==> config.mk <==
export PLATFORM = ihp-sg13g2
export DESIGN_NAME = lcd_write_arbiter
export DESIGN_NICKNAME = d
export VERILOG_FILES = /design/src/rtl/lcd_arb_pkg.sv /design/src/rtl/lcd_rr_pick.sv /design/src/rtl/lcd_write_arbiter.sv
export SDC_FILE = /design/constraint.sdc
export NUM_CORES = 1
export LEC_CHECK = 0
export ABC_AREA = 1
export ABC_CLOCK_PERIOD_IN_PS = 2200
export BUFFER_PORTS_ARGS = -buffer_cell sg13g2_buf_2
export CORE_ASPECT_RATIO = 0.8
export CORE_MARGIN = 30
export CORE_UTILIZATION = 28
export DETAILED_ROUTE_END_ITERATION = 10
export SETUP_SLACK_MARGIN = 0.15
export SYNTH_ARGS = -nofsm -noshare
export SYNTH_HDL_FRONTEND = slang
export SYNTH_HIERARCHICAL = 1
export SYNTH_SLANG_ARGS = --single-unit
export TNS_END_PERCENT = 20
==> constraint.sdc <==
create_clock -name clk -period 2.2 [get_ports clk]
set_clock_uncertainty 0.05 [all_clocks]
set_input_delay 0.22 -clock clk [delete_from_list [all_inputs] [get_ports clk]]
set_output_delay 0.22 -clock clk [all_outputs]
set_load 0.02 [all_outputs]
==> src/rtl/lcd_arb_pkg.sv <==
// Purpose: shared types and constants for the two-requester LCD write arbiter.
// Latency: n/a (declarations only).
// Backpressure: n/a.
package lcd_arb_pkg;

  localparam int NREQ            = 2;
  localparam int TIMEOUT_CYC_DEF = 4096;

  typedef enum logic [2:0] {
    WAIT_INIT,
    IDLE,
    ISSUE,
    BUSY,
    ACK
  } arb_state_t;

endpackage

==> src/rtl/lcd_rr_pick.sv <==
// Purpose: one-hot round-robin winner between two requesters, honouring a burst lock.
// Latency: combinational.
// Backpressure: none; a locked non-owner simply never wins.
module lcd_rr_pick
  import lcd_arb_pkg::*;
(
  input  logic [NREQ-1:0] valid,
  input  logic            ptr,
  input  logic            lock,
  input  logic            owner,
  output logic [NREQ-1:0] winner
);

  // Locked: only the owner may win. Contended: the pointer (the requester not
  // served last) wins. Otherwise the single valid requester wins.
  always_comb begin
    winner = '0;
    if (lock) begin
      winner[owner] = valid[owner];
    end else if (&valid) begin
      winner[ptr] = 1'b1;
    end else begin
      winner = valid;
    end
  end

endmodule

==> src/rtl/lcd_write_arbiter.sv <==
// Purpose: serialises byte bursts from two requesters onto one LCD controller write port.
// Latency: 1 cycle from sampled req_valid to writeStart, 1 cycle from writeDone to ack.
// Backpressure: requesters hold req_valid/data until ack; optional watchdog via LCD_ARB_TIMEOUT_EN.
module lcd_write_arbiter
  import lcd_arb_pkg::*;
#(
  parameter int TIMEOUT_CYC = TIMEOUT_CYC_DEF
) (
  input  logic            clk,
  input  logic            rst,
  input  logic [NREQ-1:0] req_valid,
  input  logic [7:0]      req_data0,
  input  logic [7:0]      req_data1,
  input  logic [NREQ-1:0] req_last,
  output logic [NREQ-1:0] grant,
  output logic [NREQ-1:0] ack,
  input  logic            initDone,
  output logic            writeStart,
  output logic [7:0]      dataIn,
  input  logic            writeDone,
  output logic            timeout_err
);

  if (TIMEOUT_CYC < 1) begin : g_bad_timeout
    $error("TIMEOUT_CYC must be at least 1");
  end

  arb_state_t      state_q, state_n;
  logic [NREQ-1:0] grant_q, grant_n;
  logic [7:0]      data_q,  data_n;
  logic            last_q,  last_n;
  logic            lock_q,  lock_n;
  logic            ptr_q,   ptr_n;
  logic [NREQ-1:0] winner;

`ifdef LCD_ARB_TIMEOUT_EN
  localparam int CW = $clog2(TIMEOUT_CYC + 1);
  logic [CW-1:0] cnt_q, cnt_n;
  logic          terr_q, terr_n;
  logic          counting;
  assign timeout_err = terr_q;
`else
  assign timeout_err = 1'b0;
`endif

  lcd_rr_pick u_pick (
    .valid  (req_valid),
    .ptr    (ptr_q),
    .lock   (lock_q),
    .owner  (grant_q[1]),
    .winner (winner)
  );

  assign grant  = grant_q;
  assign dataIn = data_q;

  // Next-state, datapath capture and strobe outputs.
  always_comb begin
    state_n    = state_q;
    grant_n    = grant_q;
    data_n     = data_q;
    last_n     = last_q;
    lock_n     = lock_q;
    ptr_n      = ptr_q;
    writeStart = 1'b0;
    ack        = '0;
    case (state_q)
      WAIT_INIT: if (initDone) state_n = IDLE;
      IDLE: begin
        if (|winner) begin
          grant_n = winner;
          data_n  = winner[1] ? req_data1   : req_data0;
          last_n  = winner[1] ? req_last[1] : req_last[0];
          state_n = ISSUE;
        end
      end
      ISSUE: begin
        writeStart = 1'b1;
        state_n    = BUSY;
      end
      BUSY: if (writeDone) state_n = ACK;
      ACK: begin
        ack     = grant_q;
        state_n = IDLE;
        if (last_q) begin
          // Burst over: release and give the other requester priority.
          grant_n = '0;
          lock_n  = 1'b0;
          ptr_n   = ~grant_q[1];
        end else begin
          lock_n  = 1'b1;
        end
      end
      default: state_n = WAIT_INIT;
    endcase

`ifdef LCD_ARB_TIMEOUT_EN
    terr_n   = terr_q;
    counting = (state_q == BUSY) || ((state_q == IDLE) && lock_q);
    cnt_n    = '0;
    if (counting && (state_n == state_q)) begin
      if (cnt_q == CW'(TIMEOUT_CYC - 1)) begin
        // Watchdog: abandon the owner without an ack and move priority on.
        terr_n  = 1'b1;
        grant_n = '0;
        lock_n  = 1'b0;
        ptr_n   = ~grant_q[1];
        state_n = IDLE;
      end else begin
        cnt_n = cnt_q + 1'b1;
      end
    end
`endif
  end

  // State and datapath registers with synchronous reset.
  always_ff @(posedge clk) begin
    if (rst) begin
      state_q <= WAIT_INIT;
      grant_q <= '0;
      data_q  <= 8'h00;
      last_q  <= 1'b0;
      lock_q  <= 1'b0;
      ptr_q   <= 1'b0;
`ifdef LCD_ARB_TIMEOUT_EN
      cnt_q   <= '0;
      terr_q  <= 1'b0;
`endif
    end else begin
      state_q <= state_n;
      grant_q <= grant_n;
      data_q  <= data_n;
      last_q  <= last_n;
      lock_q  <= lock_n;
      ptr_q   <= ptr_n;
`ifdef LCD_ARB_TIMEOUT_EN
      cnt_q   <= cnt_n;
      terr_q  <= terr_n;
`endif
    end
  end

endmodule

==> impl_metrics.env, run 1 <==
export IMPL_status="finished clean"
export IMPL_reg2reg_from="grant[1]"
export IMPL_start_util=0.295
export IMPL_place_ws_ns=0.624
export IMPL_utilization=0.384
export IMPL_via_count=828
export IMPL_fp_dieW_microns=144
export IMPL_holdCritStartpoint="rst"
export IMPL_crit_path_start_kind="flop"
export IMPL_vias_per_cell=5.05
export IMPL_internal_power_uw=569
export IMPL_worst_slew_pin_slew_ns=0.248
export IMPL_clk_insertion_delay_late_ns=0.18
export IMPL_layout_common_cells="buf_2 (36), a21oi_1 (24), dfrbpq_1 (16), tiehi (16)"
export IMPL_rrSetupSlack_ns=0.65
export IMPL_fin_nets=190
export IMPL_rr_endpoint="dataIn[4]"
export IMPL_die_area_sq_um=18400
export IMPL_antenna_found_initial=0
export IMPL_pwr_density_cell_nw_per_um2=349
export IMPL_rsz0062_at_grt="no"
export IMPL_p_comb_frac=0.169
export IMPL_peakVddDrop_mv=1.71
export IMPL_ant_nets=0
export IMPL_track_usage=0.0305
export IMPL_r2r_cells=8
export IMPL_period_share=0.706
export IMPL_drt_first_pass_iters=3
export IMPL_initialDrtViolationCount=50
export IMPL_antenna_cells=0
export IMPL_io_buffers=36
export IMPL_stdcell_count=164
export IMPL_pin_count=38
export IMPL_cts_buffer_depth=2
export IMPL_cp_cell_sequence="a21oi_1 > a21oi_1 > nor2_1 > nor2_2 > buf_1 > buf_1 > o21ai_1 > a21oi_1"
export IMPL_endpoint_kind="flop"
export IMPL_setup_violations=0
export IMPL_wl_per_cell_microns=24.5
export IMPL_synth_cell_area_sq_um=1590
export IMPL_leakagePower_uw=0.212
export IMPL_syn_avg_cell_area_sq_um=14.7
export IMPL_rows=17
export IMPL_ys_seq_area_frac=0.493
export IMPL_crit_arrival_ns=1.56
export IMPL_grt_max_degree=9
export IMPL_crit_top_cell="a21oi_1"
export IMPL_clockRootBuffer="buf_4"
export IMPL_core_area_sq_um=5400
export IMPL_ctsResizeCount=0
export IMPL_required_ns=2.21
export IMPL_ys_types=21
export IMPL_crit_end="dataIn[4]"
export IMPL_min_period_ns=1.55
export IMPL_max_freq_mhz=644
export IMPL_synth_area_leaders="dfrbpq_1 (49%), a21oi_1 (14%), nor2b_1 (6.3%), o21ai_1 (6.3%), nand3_1 (4.0%)"
export IMPL_clkSlewWorstSetupHoldPaths_ns=0.04
export IMPL_relSlewSlack=0.901
export IMPL_grt_pass1_wl_microns=6030
export IMPL_switching_share=0.213
export IMPL_path_class="reg2reg"
export IMPL_whs_ns=0.145
export IMPL_die_h_microns=127
export IMPL_drv_fanout=0
export IMPL_cp_max_fo=8
export IMPL_taps=0
export IMPL_cp_slowest_cell="dfrbpq_1"
export IMPL_finalHoldViolCount=0
export IMPL_cap_violations=0
export IMPL_area_growth_pct=30.3
export IMPL_htree_num_levels=2
export IMPL_gpl_final_weighted_congestion=0.559
export IMPL_dp_cells=159
export IMPL_final_common_cell="buf_2"
export IMPL_cp_startpoint="grant[1]"
export IMPL_synth_seq_cells=16
export IMPL_finalSetupTns_ns=0
export IMPL_postCtsSetupBuffers=0
export IMPL_p_seq_frac=0.624
export IMPL_power_switching_uw=154
export IMPL_gr_total_overflow=0
export IMPL_cts_buffers=5
export IMPL_finalWirelength_microns=4010
export IMPL_synth_top_area_share=0.493
export IMPL_drive_gt1_frac=0.280
export IMPL_syn_instance_count=108
export IMPL_cts_hold_buf=0
export IMPL_synth_top_area_cell="dfrbpq_1"
export IMPL_cts_tree="built"
export IMPL_dp_hpwl_microns=3440
export IMPL_holdCritPathClass="in2reg"
export IMPL_yosys_warnings=4
export IMPL_layout_setup_ws_ns=0.647
export IMPL_maxSlewViolCount=0
export IMPL_drc=0
export IMPL_clock_sinks=16
export IMPL_critPathMaxStageDelay_ns=0.24
export IMPL_p_clk_frac=0.207
export IMPL_first_global_vias=896
-- flip-flops by register name, summed over array words and instances (netlist names) --
register,cells
grant,2
ptr_q,1
dataIn,8
last_q,1
state_q,3
lock_q,1
-- synth_stat cells (all sizes together) --
| cell type | number |
|---|---|
| nor4 | 1 |
| and2 | 1 |
| a21oi | 25 |
| nand2 | 5 |
| inv | 11 |
| nor2b | 11 |
| nor2 | 8 |
| dfrbpq | 16 |
| nor3 | 5 |
| nand3 | 7 |
| tielo | 1 |
| o21ai | 11 |
| buf | 5 |
| tiehi | 1 |
-- stage by stage --
step	total power (uW)	area, sq um
global placement	575	2000
global route	756	2070
floorplan	532	1700
CTS	732	2070
detailed placement	580	2000
finish	723	2070
-- power by group through the flow --
stage	registers, uW	logic, uW	clock network [uW]
5_1_grt	454	137	164
2_1_floorplan	465	67.8	0
6_report	452	122	150
4_1_cts	452	124	156
3_3_place_gp	456	120	0
3_5_place_dp	456	123	0
-- cell families after synthesis --
kind of cell | synth area share
flops | 0.493
compound gates | 0.209
other cells | 0.00912
buf+inv | 0.0798
simple gates | 0.210
-- how the worst min path moves through the flow --
stage,end,slack [ns],cells after the start
finish,grant[0],0.15,2
global route,grant[0],0.15,2
floorplan,grant[0],0.22,1
global placement,grant[0],0.26,2
detailed placement,grant[0],0.26,2
CTS,grant[0],0.14,2
-- metal layers --
layer	vias up	wire length, microns	global-route usage
Metal2	349	1950	0.0674
Metal5	-	0	0
Metal1	475	-	-
Metal4	0	4	0
Metal3	4	2060	0.0560
-- area by class of cell --
type                    count  area (sq um)
fillers                   370          3320
flip-flops and latches     16           784
multi-input cells          74           666
repair buffers             41           363
tie cells                  17           123
clock buffers               5          72.6
inverters                  11          65.3
-- worst max-delay path, delay by kind of cell, from the launching register on --
kind	cells	cell delay, ns
compound gates	4	0.51
buf+inv	2	0.36
flops	1	0.24
simple gates	2	0.27
(Power assumes the default switching activity.)
==> run 2: changes to the inputs <==
--- a/config.mk
+++ b/config.mk
@@ -6,7 +6,7 @@
 export NUM_CORES = 1
 export LEC_CHECK = 0
 export ABC_AREA = 1
-export ABC_CLOCK_PERIOD_IN_PS = 2200
+export ABC_CLOCK_PERIOD_IN_PS = 1400
 export BUFFER_PORTS_ARGS = -buffer_cell sg13g2_buf_2
 export CORE_ASPECT_RATIO = 0.8
 export CORE_MARGIN = 30
==> constraint.sdc (replaced) <==
create_clock -name clk -period 1.4 [get_ports clk]
set_clock_uncertainty 0.05 [all_clocks]
set_input_delay 0.14 -clock clk [delete_from_list [all_inputs] [get_ports clk]]
set_output_delay 0.14 -clock clk [all_outputs]
set_load 0.02 [all_outputs]
==> impl_metrics.env, run 2 (synthesized netlist as in run 1, its figures left out) <==
export IMPL_cts_tree="built"
export IMPL_clock_sinks=16
export IMPL_endpoint_kind="flop"
export IMPL_via_count=865
export IMPL_min_period_ns=1.14
export IMPL_cp_slowest_cell="dfrbpq_1"
export IMPL_crit_top_cell="a21oi_1"
export IMPL_track_usage=0.0306
export IMPL_antenna_cells=0
export IMPL_crit_family="compound AO/OA/AOI/OAI gates"
export IMPL_cp_cell_sequence="a21oi_1 > a21oi_1 > nor2_1 > nor2_2 > buf_1 > o21ai_1 > a21oi_1"
export IMPL_cts_buffer_depth=2
export IMPL_pin_count=38
export IMPL_leakagePower_uw=0.211
export IMPL_antenna_found_initial=0
export IMPL_fin_nets=196
export IMPL_path_class="reg2reg"
export IMPL_final_common_cell="buf_2"
export IMPL_stdcell_count=170
export IMPL_maxSlewViolCount=0
export IMPL_max_freq_mhz=879
export IMPL_wl_per_cell_microns=23.9
export IMPL_finalSetupTns_ns=0
export IMPL_pwr_density_cell_nw_per_um2=541
export IMPL_htree_num_levels=2
export IMPL_p_total_uw=1150
export IMPL_rows=17
export IMPL_drv_fanout=0
export IMPL_start_util=0.295
export IMPL_finalWirelength_microns=4060
export IMPL_clkSlewWorstSetupHoldPaths_ns=0.04
export IMPL_ant_nets=0
export IMPL_grt_max_degree=9
export IMPL_worst_slew_pin_slew_ns=0.190
export IMPL_layout_setup_ws_ns=0.262
export IMPL_period_share=0.813
export IMPL_initialDrtViolationCount=45
export IMPL_layout_common_cells="buf_2 (39), a21oi_1 (24), dfrbpq_1 (16), tiehi (16)"
export IMPL_drt_first_pass_iters=4
export IMPL_cts_buffers=5
export IMPL_status="finished clean"
export IMPL_die_area_sq_um=18400
export IMPL_first_global_vias=901
export IMPL_dp_hpwl_microns=3440
export IMPL_clockRootBuffer="buf_4"
export IMPL_relSlewSlack=0.924
export IMPL_peakVddDrop_mv=3.65
export IMPL_holdCritPathClass="in2reg"
export IMPL_cp_max_fo=6
export IMPL_largest_reg_flops=8
export IMPL_crit_path_start_kind="flop"
export IMPL_required_ns=1.41
export IMPL_die_h_microns=127
export IMPL_vias_per_cell=5.09
export IMPL_fp_dieW_microns=144
export IMPL_cap_violations=0
export IMPL_finalHoldViolCount=0
export IMPL_drive_gt1_frac=0.288
export IMPL_clk_insertion_delay_late_ns=0.19
export IMPL_gpl_final_weighted_congestion=0.563
export IMPL_dp_cells=162
export IMPL_rsz0062_at_grt="no"
export IMPL_critPathMaxStageDelay_ns=0.24
export IMPL_grt_pass1_wl_microns=5950
export IMPL_setup_violations=0
export IMPL_place_ws_ns=0.221
export IMPL_io_buffers=36
export IMPL_crit_arrival_ns=1.15
export IMPL_drc=0
export IMPL_path_buf_inv=1
export IMPL_gr_total_overflow=0
export IMPL_taps=0
export IMPL_core_area_sq_um=5400
export IMPL_area_growth_pct=33.4
export IMPL_utilization=0.393
==> run 2: changes by cell type in the layout (fill, tap and decap cells not counted) <==
cell   previous run  this run
buf_1             5         8
buf_2            36        39
==> run 2: metal layers <==
layer / wire length, microns / up-vias / GRT usage
Metal1: - / 481 / -
Metal5: 0 / - / 0
Metal2: 1840 / 369 / 0.0655
Metal4: 57 / 0 / 0
Metal3: 2160 / 15 / 0.0576
==> run 2: cell type report <==
type                    count  area [sq um]
repair buffers             47           412
fillers                   369          3270
multi-input cells          74           666
flip-flops and latches     16           784
clock buffers               5          72.6
tie cells                  17           123
inverters                  11          65.3
==> run 2: worst reg2reg max path: cells and delay by family (launching register included) <==
kind / cells / stage delay (ns)
buffers and inverters: 1 / 0.16
and+or+nand+nor: 2 / 0.19
DFF: 1 / 0.24
AOI/OAI and AO/OA: 4 / 0.38
==> run 2: metrics by stage <==
step                hold WS, ns  cell area (sq um)
finish                   0.0602               2120
global route             0.0510               2120
CTS                      0.0556               2100
detailed placement        0.257               2020
global placement          0.256               2020
floorplan                 0.143               1700
==> run 2: power by group <==
group	internal, uW	switching [uW]
registers	685	26.3
logic	85.4	116
clock network	131	105
==> run 2: worst paths after layout <==
| kind | from | end | slack, ns | depth (start not counted) |
|---|---|---|---|---|
| hold reg to reg | grant[0] | grant[0] | 0.27 | 2 |
| setup reg to reg | grant[1] | dataIn[3] | 0.26 | 7 |
| hold / removal | rst | grant[0] | 0.06 | 2 |
| setup / recovery | grant[1] | dataIn[3] | 0.26 | 7 |
==> run 2: repair_timing <==
action / 4_1_cts / 5_1_grt
gates resized for setup: 0 / 3
endpoints found under the setup margin: 0 / 7
setup buffers: 0 / 3
hold buffers: 0 / 0
==> run 3: changes to the inputs <==
--- a/config.mk
+++ b/config.mk
@@ -6,7 +6,7 @@
 export NUM_CORES = 1
 export LEC_CHECK = 0
 export ABC_AREA = 1
-export ABC_CLOCK_PERIOD_IN_PS = 1400
+export ABC_CLOCK_PERIOD_IN_PS = 1150
 export BUFFER_PORTS_ARGS = -buffer_cell sg13g2_buf_2
 export CORE_ASPECT_RATIO = 0.8
 export CORE_MARGIN = 30
==> constraint.sdc (replaced) <==
create_clock -name clk -period 1.15 [get_ports clk]
set_clock_uncertainty 0.05 [all_clocks]
set_input_delay 0.115 -clock clk [delete_from_list [all_inputs] [get_ports clk]]
set_output_delay 0.115 -clock clk [all_outputs]
set_load 0.02 [all_outputs]
==> impl_metrics.env, run 3 (synthesized netlist as in run 1, its figures left out) <==
export IMPL_initialDrtViolationCount=58
export IMPL_ant_nets=0
export IMPL_relSlewSlack=0.930
export IMPL_first_global_vias=940
export IMPL_area_growth_pct=39.8
export IMPL_gr_total_overflow=0
export IMPL_power_switching_uw=320
export IMPL_antenna_cells=0
export IMPL_endpoint_kind="flop"
export IMPL_period_share=0.918
export IMPL_finalHoldViolCount=0
export IMPL_grt_pass1_wl_microns=6040
export IMPL_crit_top_cell="nor2_2"
export IMPL_crit_path_start_kind="flop"
export IMPL_dp_hpwl_microns=3510
export IMPL_largest_reg_flops=8
export IMPL_grt_max_degree=9
export IMPL_cp_slowest_cell="dfrbpq_2"
export IMPL_p_comb_frac=0.180
export IMPL_drv_fanout=0
export IMPL_antenna_found_initial=0
export IMPL_pwr_density_cell_nw_per_um2=657
export IMPL_r2r_cells=8
export IMPL_place_area_sq_um=2060
export IMPL_drt_first_pass_iters=4
export IMPL_cap_violations=0
export IMPL_crit_arrival_ns=1.06
export IMPL_cts_tree="built"
export IMPL_min_period_ns=1.06
export IMPL_holdCritPathClass="in2reg"
export IMPL_clockRootBuffer="buf_4"
export IMPL_finalSetupTns_ns=0
export IMPL_gpl_final_weighted_congestion=0.560
export IMPL_track_usage=0.0309
export IMPL_stdcell_area_sq_um=2220
export IMPL_switching_share=0.219
export IMPL_cp_max_fo=8
export IMPL_cts_buffer_depth=2
export IMPL_cts_buffers=5
export IMPL_start_util=0.295
export IMPL_critPathMaxStageDelay_ns=0.20
export IMPL_holdPathStages=2
export IMPL_max_freq_mhz=948
export IMPL_wl_per_cell_microns=23.6
export IMPL_utilization=0.412
export IMPL_fin_nets=199
export IMPL_layout_common_cells="buf_2 (41), a21oi_1 (22), tiehi (16), dfrbpq_1 (12)"
export IMPL_clkSlewWorstSetupHoldPaths_ns=0.04
export IMPL_internal_power_uw=1140
export IMPL_p_clk_frac=0.226
export IMPL_core_area_sq_um=5400
export IMPL_layout_setup_ws_ns=0.0946
export IMPL_pin_count=38
export IMPL_clock_sinks=16
export IMPL_vias_per_cell=5.08
export IMPL_leakagePower_uw=0.206
export IMPL_die_h_microns=127
export IMPL_taps=0
export IMPL_status="finished clean"
export IMPL_setup_violations=0
export IMPL_dp_cells=163
export IMPL_p_seq_frac=0.594
export IMPL_required_ns=1.16
export IMPL_finalWirelength_microns=4150
export IMPL_cp_cell_sequence="inv_4 > nand3_1 > a21oi_2 > nor2_2 > nor2_2 > buf_8 > o21ai_1 > a21oi_1"
export IMPL_stdcell_count=176
export IMPL_fp_dieW_microns=144
export IMPL_rsz0062_at_grt="yes"
export IMPL_cts_hold_buf=0
export IMPL_final_common_cell="buf_2"
export IMPL_drive_gt1_frac=0.352
export IMPL_die_area_sq_um=18400
export IMPL_drc=0
export IMPL_rows=17
export IMPL_clk_insertion_delay_late_ns=0.19
export IMPL_maxSlewViolCount=0
export IMPL_peakVddDrop_mv=3.45
export IMPL_via_count=894
export IMPL_htree_num_levels=2
export IMPL_worst_slew_pin_slew_ns=0.176
export IMPL_place_ws_ns=0.0305
export IMPL_io_buffers=36
export IMPL_path_class="reg2reg"
run 3: cell count changes in the layout (fill, tap and decap cells not counted), moves of 2 or more:
cell,delta
buf_1,+2
buf_2,+2
dfrbpq_2,+4
a21oi_1,-2
a21oi_2,+2
dfrbpq_1,-4
run 3: final cells by class:
type,instances,area [sq um]
clock buffer,8,94.3
fill,366,3170
inverter,11,67.1
multi-input combinational,74,688
sequential,16,791
tie,17,123
timing repair buffer,50,461
run 3: final timing paths:
check / from / to / slack, ns
setup / recovery: lock_q / dataIn[7] / 0.09
hold / removal: rst / grant[0] / 0.04
setup reg to reg: lock_q / dataIn[7] / 0.09
hold reg to reg: grant[0] / grant[0] / 0.27
run 3: layer usage:
layer,share of wire,wire (microns),track usage
Metal2,0.46,1900,0.0652
Metal3,0.53,2220,0.0589
Metal4,0.0070,29,0
Metal5,0,0,0
run 3: what timing repair did:
item	CTS	global route
setup buffers	3	2
endpoints found under the setup margin	13	17
gates cloned	0	0
resized for setup	10	1
pin swaps	5	3
run 3: per-stage QoR:
step                total power, uW  hold WS [ns]
floorplan                      1020         0.118
global placement               1120         0.236
detailed placement             1120         0.235
CTS                            1470        0.0365
global route                   1530        0.0407
finish                         1460        0.0408
run 3: power by group through the flow:
stage,logic [uW],clock network (uW),registers [uW]
after floorplan,132,0,890
after global placement,245,0,872
after detailed placement,251,0,873
after CTS,263,342,868
after global routing,291,365,873
final,263,330,868
run 3: critical path: cells and delay by family (launching register included):
family	cells	cell delay (ns)
AO/OA/AOI/OAI	3	0.27
buffers and inverters	2	0.14
AND/OR/NAND/NOR	3	0.27
flip-flops	1	0.20
